[config.mk]
export PLATFORM = asap7
export DESIGN_NAME = alu_mc
export DESIGN_NICKNAME = d
export VERILOG_FILES = /design/src/rtl/alu_mc.sv
export SDC_FILE = /design/constraint.sdc
export NUM_CORES = 1
export LEC_CHECK = 0
export BUFFER_PORTS_ARGS = -buffer_cell BUFx2_ASAP7_75t_R
export CAP_MARGIN = 0
export CORE_MARGIN = 0.75
export CORE_UTILIZATION = 30
export CORNER = TC
export CTS_CLUSTER_SIZE = 10
export DETAILED_ROUTE_END_ITERATION = 16
export MAX_ROUTING_LAYER = M5
export SYNTH_ARGS = -nofsm -noshare
export SYNTH_HDL_FRONTEND = slang
export SYNTH_SLANG_ARGS = --single-unit
[constraint.sdc]
# times in ps, capacitances in fF
create_clock -name clk -period 1491 [get_ports clk]
set_clock_uncertainty 5 [all_clocks]
set_input_delay 74.55 -clock clk [delete_from_list [all_inputs] [get_ports clk]]
set_output_delay 74.55 -clock clk [all_outputs]
set_load 2 [all_outputs]
[src/rtl/alu_mc.sv]
// Multi-cycle ALU: single-cycle logic/add/shift ops and iterative multiply/divide.
// One request in flight; the result is held in DONE until out_ready is seen.
module alu_mc #(
  parameter int unsigned WIDTH = 32
) (
  input  logic             clk,
  input  logic             rst,
  input  logic             in_valid,
  output logic             in_ready,
  input  logic [3:0]       op,
  input  logic [WIDTH-1:0] in_0,
  input  logic [WIDTH-1:0] in_1,
  output logic             out_valid,
  input  logic             out_ready,
  output logic [WIDTH-1:0] out,
  output logic             of,
  output logic             zf,
  output logic             dz
);

  localparam int unsigned SW = $clog2(WIDTH);
  localparam int unsigned CW = SW + 1;

  localparam logic [3:0] OpAnd  = 4'h1;
  localparam logic [3:0] OpOr   = 4'h2;
  localparam logic [3:0] OpXor  = 4'h3;
  localparam logic [3:0] OpAdds = 4'h4;
  localparam logic [3:0] OpAddu = 4'h5;
  localparam logic [3:0] OpSubs = 4'h6;
  localparam logic [3:0] OpSubu = 4'h7;
  localparam logic [3:0] OpShrl = 4'h8;
  localparam logic [3:0] OpShll = 4'h9;
  localparam logic [3:0] OpShra = 4'hA;
  localparam logic [3:0] OpMul  = 4'hB;
  localparam logic [3:0] OpDivu = 4'hC;
  localparam logic [3:0] OpRemu = 4'hD;

  typedef enum logic [1:0] {StIdle, StBusy, StDone} state_e;

  state_e           state_q, state_d;
  logic [3:0]       op_q, op_d;
  // a_q: multiplicand (MUL) or dividend/quotient shift register (DIV/REM)
  logic [WIDTH-1:0] a_q, a_d;
  // b_q: multiplier shifted right (MUL) or divisor (DIV/REM)
  logic [WIDTH-1:0] b_q, b_d;
  // acc_q: partial product (MUL) or partial remainder (DIV/REM)
  logic [WIDTH-1:0] acc_q, acc_d;
  logic [CW-1:0]    cnt_q, cnt_d;
  logic [WIDTH-1:0] out_q, out_d;
  logic             of_q, of_d, zf_q, zf_d, dz_q, dz_d;

  logic [SW-1:0]    sh;
  logic [WIDTH-1:0] sum, diff, res;
  logic             res_of, is_div, div_zero, is_iter;
  logic [WIDTH-1:0] mul_acc_nx, rem_nx, quo_nx, iter_res;
  logic [WIDTH:0]   rem_sh;
  logic             div_ge;

  // Single-cycle datapath, evaluated on the request inputs at acceptance.
  always_comb begin
    sh       = in_1[SW-1:0];
    sum      = in_0 + in_1;
    diff     = in_0 - in_1;
    res      = in_0;
    res_of   = 1'b0;
    is_div   = (op == OpDivu) || (op == OpRemu);
    div_zero = is_div && (in_1 == '0);
    is_iter  = (op == OpMul) || (is_div && !div_zero);
    case (op)
      OpAnd:  res = in_0 & in_1;
      OpOr:   res = in_0 | in_1;
      OpXor:  res = in_0 ^ in_1;
      OpAdds: begin
        res    = sum;
        res_of = (in_0[WIDTH-1] == in_1[WIDTH-1]) && (sum[WIDTH-1] != in_0[WIDTH-1]);
      end
      OpAddu: res = sum;
      OpSubs: begin
        res    = diff;
        res_of = (in_0[WIDTH-1] != in_1[WIDTH-1]) && (diff[WIDTH-1] != in_0[WIDTH-1]);
      end
      OpSubu: res = diff;
      OpShrl: res = in_0 >> sh;
      OpShll: res = in_0 << sh;
      OpShra: res = $signed(in_0) >>> sh;
      OpDivu: res = div_zero ? '1 : in_0;
      default: res = in_0;
    endcase
  end

  // One iteration step of shift-add multiply and restoring divide.
  always_comb begin
    mul_acc_nx = acc_q + (b_q[0] ? a_q : '0);
    rem_sh     = {acc_q, a_q[WIDTH-1]};
    div_ge     = rem_sh >= {1'b0, b_q};
    rem_nx     = div_ge ? WIDTH'(rem_sh - {1'b0, b_q}) : rem_sh[WIDTH-1:0];
    quo_nx     = {a_q[WIDTH-2:0], div_ge};
    if (op_q == OpMul) begin
      iter_res = mul_acc_nx;
    end else if (op_q == OpDivu) begin
      iter_res = quo_nx;
    end else begin
      iter_res = rem_nx;
    end
  end

  always_comb begin
    state_d   = state_q;
    op_d      = op_q;
    a_d       = a_q;
    b_d       = b_q;
    acc_d     = acc_q;
    cnt_d     = cnt_q;
    out_d     = out_q;
    of_d      = of_q;
    zf_d      = zf_q;
    dz_d      = dz_q;
    in_ready  = (state_q == StIdle);
    out_valid = (state_q == StDone);
    case (state_q)
      StIdle: begin
        if (in_valid) begin
          op_d = op;
          if (is_iter) begin
            state_d = StBusy;
            a_d     = in_0;
            b_d     = in_1;
            acc_d   = '0;
            cnt_d   = CW'(WIDTH);
          end else begin
            state_d = StDone;
            out_d   = res;
            of_d    = res_of;
            zf_d    = (res == '0);
            dz_d    = div_zero;
          end
        end
      end
      StBusy: begin
        cnt_d = (cnt_q == '0) ? '0 : cnt_q - 1'b1;
        if (op_q == OpMul) begin
          acc_d = mul_acc_nx;
          a_d   = a_q << 1;
          b_d   = b_q >> 1;
        end else begin
          acc_d = rem_nx;
          a_d   = quo_nx;
        end
        if (cnt_q <= CW'(1)) begin
          state_d = StDone;
          out_d   = iter_res;
          of_d    = 1'b0;
          zf_d    = (iter_res == '0);
          dz_d    = 1'b0;
        end
      end
      StDone: begin
        if (out_ready) state_d = StIdle;
      end
      default: state_d = StIdle;
    endcase
  end

  always_ff @(posedge clk or posedge rst) begin
    if (rst) begin
      state_q <= StIdle;
      op_q    <= '0;
      a_q     <= '0;
      b_q     <= '0;
      acc_q   <= '0;
      cnt_q   <= '0;
      out_q   <= '0;
      of_q    <= 1'b0;
      zf_q    <= 1'b0;
      dz_q    <= 1'b0;
    end else begin
      state_q <= state_d;
      op_q    <= op_d;
      a_q     <= a_d;
      b_q     <= b_d;
      acc_q   <= acc_d;
      cnt_q   <= cnt_d;
      out_q   <= out_d;
      of_q    <= of_d;
      zf_q    <= zf_d;
      dz_q    <= dz_d;
    end
  end

  assign out = out_q;
  assign of  = of_q;
  assign zf  = zf_q;
  assign dz  = dz_q;

endmodule
==> results_dict.tcl <==
set metrics [dict create \
    seq_power_share_pct 21.4 \
    finalHoldViolCount 0 \
    timing.rr.start "b_q[0]" \
    fin_area_um2 403 \
    grt_max_degree 102 \
    crit_required_ps 1547 \
    synth_top_flop_cell "DFFASRHQNx1" \
    routedWlPerCell_um 3.91 \
    clock_latency_ps 85 \
    diodes 0 \
    dp_hpwl_um 11300 \
    htree_num_levels 4 \
    p_clk_share_pct 36.1 \
    drt_wl_total_um 14600 \
    routed_via_density 9.89 \
    synth.cell_area_um2 394 \
    drc 0 \
    maxCapViolCount 0 \
    core.rowCount 134 \
    cp_common_cell "AO21x2" \
    status "finished clean" \
    pwr-share-comb_pct 42.6 \
    tightest_slew_ps 256 \
    internal_power_uw 243 \
    hold_class "input port to async pin" \
    crit_chain "BUFx6f, INVx1, OA211x2, AOI221x1, AO21x2, AO21x2, AO21x2, AO21x2, BUFx3, AO21x1, AND4x1, AND5x1, AND5x1, AND5x1, OA31x2" \
    setup_viol 0 \
    core_um2 1310 \
    grt_pass1_vias 29947 \
    crit_arrival_ps 890 \
    avgSynthCellArea_um2 0.115 \
    layout.nets 3466 \
    clk_path_buf_depth 2 \
    rsz0062_at_grt "no" \
    fin_ws_ps 656 \
    startpoint "b_q[0]" \
    powerDensity_nw_per_um2 1000 \
    worst_path_max_delay_cell "INVx1" \
    ys_seq_area_share_pct 13.8 \
    setup.worst_path.class "flip-flop to flip-flop" \
    fin_crit_ps 835 \
    die-area_um2 1420 \
    yosys_warnings 1 \
    dpl-instance-area_um2 395 \
    critPathMaxStageDelay_ps 96 \
    root_buffer "BUFx8" \
    leakage_uw 0.384 \
    synthArstFlopShare_pct 100 \
    path_buf_inv 3 \
    cts_resized 0 \
    dp_slack_ps 675 \
    yosysUniqueCellTypes 51 \
    p_switching_uw 159 \
    critPathLaunchType "flip-flop" \
    cts.sinks 143 \
    postCtsHoldBufs 0 \
    ys_ff_latch 143 \
    ios 109 \
    drive_gt1_share_pct 39.1 \
    cp_max_fo 92 \
    grt.total_usage_pct 15.3 \
    peakVddDrop_v 0.000883 \
    overflow 0 \
    syn_inst 3417 \
    grt_pass1_wl_um 20300 \
    slew_headroom_pct 20.1 \
    port_buffers 108 \
    initial_core_util_pct 30.1 \
    p_sw_share_pct 39.5 \
    fin_crit_sh_pct 56.0 \
    fin_tns_setup_ps 0 \
    drt_iter0_drc 1213 \
    crit_family "compound AO/OA/AOI/OAI gates" \
    cts_made_buffers 17 \
    cts_setup_buffers 0 \
    drt_first_pass_iters 4 \
    endpoint_kind "flip-flop" \
    place_congestion 0.811 \
    holdWs_ps 11.5 \
    vias 36962 \
    clk_pin_slew_ps 15 \
    syn_to_final_growth_pct 2.18 \
    fmax_mhz 1200 \
    drtAntennaViolNets 0 \
    cts_tree "built" \
    slew_violations 0 \
    die_w_um 37.7 \
    fp.dieH_um 37.7 \
]
per-layer routing:
metal  global-route usage [%]  vias up  routed length, um
M7                          -        -                  0
M6                          -        0                  0
M5                       2.75        0                515
M4                       3.34      341               1980
M3                       23.9     3466               7060
M2                       27.0    20822               5070
M1                          -    12333                  -
area by class of cell:
cell class	instances	area (um^2)
Tie cell	143	6.25
Clock buffer	22	6.01
Tap cell	336	9.80
Clock inverter	10	1.15
Multi-Input combinational cell	2739	305
Timing Repair Buffer	134	10.5
Sequential cell	143	54.2
Inverter	212	9.46
Fill cell	6238	908
through the flow:
stage | instances | utilization (%) | power [uW]
2_1_floorplan | 3559 | - | 228
3_3_place_gp | 3707 | 30.2 | 254
3_5_place_dp | 3707 | 30.2 | 254
4_1_cts | 3739 | 30.7 | 398
5_1_grt | 3739 | 30.7 | 410
6_report | 3739 | 30.7 | 403
worst register-to-register path: stages, from the launching register on:
cell         delay (ps)
DFFASRHQNx1          58
BUFx6f               57
INVx1               104
OA211x2              74
AOI221x1             27
AO21x2               34
AO21x2               36
AO21x2               44
AO21x2               65
BUFx3                62
AO21x1               46
AND4x1               35
AND5x1               43
AND5x1               44
AND5x1               49
OA31x2               32
registers in the layout (all words and copies together), names as in the netlist:
name	count
acc_q	32
a_q	32
b_q	32
op_q	4
state_q	2
cnt_q	6
out	32
zf	1
of	1
dz	1
placed cells by master, fill, tap and decap left out, drive strengths merged, types with 149 or more instances in the layout:
master	instances
OAI21	149
BUF	156
INV	221
XNOR2	153
AO21	297
OA211	189
OR3	189
AND2	249
OA21	195
NAND2	183
kinds of logic after synthesis:
group | count (synthesis) | share of synthesized area [%]
XOR/XNOR | 212 | 8.67
flip-flops | 143 | 13.8
AND/OR/NAND/NOR | 1134 | 26.3
adder cells (fa/ha/maj) | 96 | 3.27
other | 1 | 0.0111
buffers and inverters | 534 | 8.77
AO/OA/AOI/OAI | 1297 | 39.2
path summary, 6_finish.rpt:
path	endpoint	slack, ps	depth (start not counted)
max	zf	656	15
min	out[25]	12	2
max reg2reg	zf	656	15
min reg2reg	out[12]	53	1
max in group asynchronous	acc_q[24]	1298	3
min in group clk	state_q[1]	12	3
power by group through the flow:
stage	Clock (uW)	Combinational [uW]	Sequential, uW
after floorplan	0	139	88.5
after global placement	0	166	87.8
after detailed placement	0	166	87.8
after CTS	145	167	86.1
after global routing	149	175	86.0
final	145	171	86.1
cells in the mapped netlist, drive strengths merged, types with 19 or more instances:
cell / instances / area share, %
XNOR2: 153 / 6.3
AOI21: 96 / 2.8
OA33: 33 / 1.2
AO22: 37 / 1.2
DFFASRHQN: 143 / 14
OA22: 26 / 0.96
AND5: 24 / 0.71
AO221: 56 / 2.1
OA31: 19 / 1.1
OA211: 189 / 5.6
OAI22: 28 / 1.0
NOR2: 124 / 2.8
OR3: 189 / 4.2
OR4: 60 / 1.6
AO32: 62 / 1.8
OR2: 106 / 2.4
BUF: 322 / 6.4
INV: 212 / 2.4
AND3: 112 / 2.5
AO21: 297 / 6.6
AOI211: 41 / 1.8
NAND2: 183 / 4.1
XOR2: 59 / 2.4
AND2: 249 / 5.6
OAI21: 149 / 4.4
MAJ: 92 / 3.1
OA21: 195 / 5.1
AND4: 55 / 1.4
No activity file was read; power rests on OpenSTA's default activity.
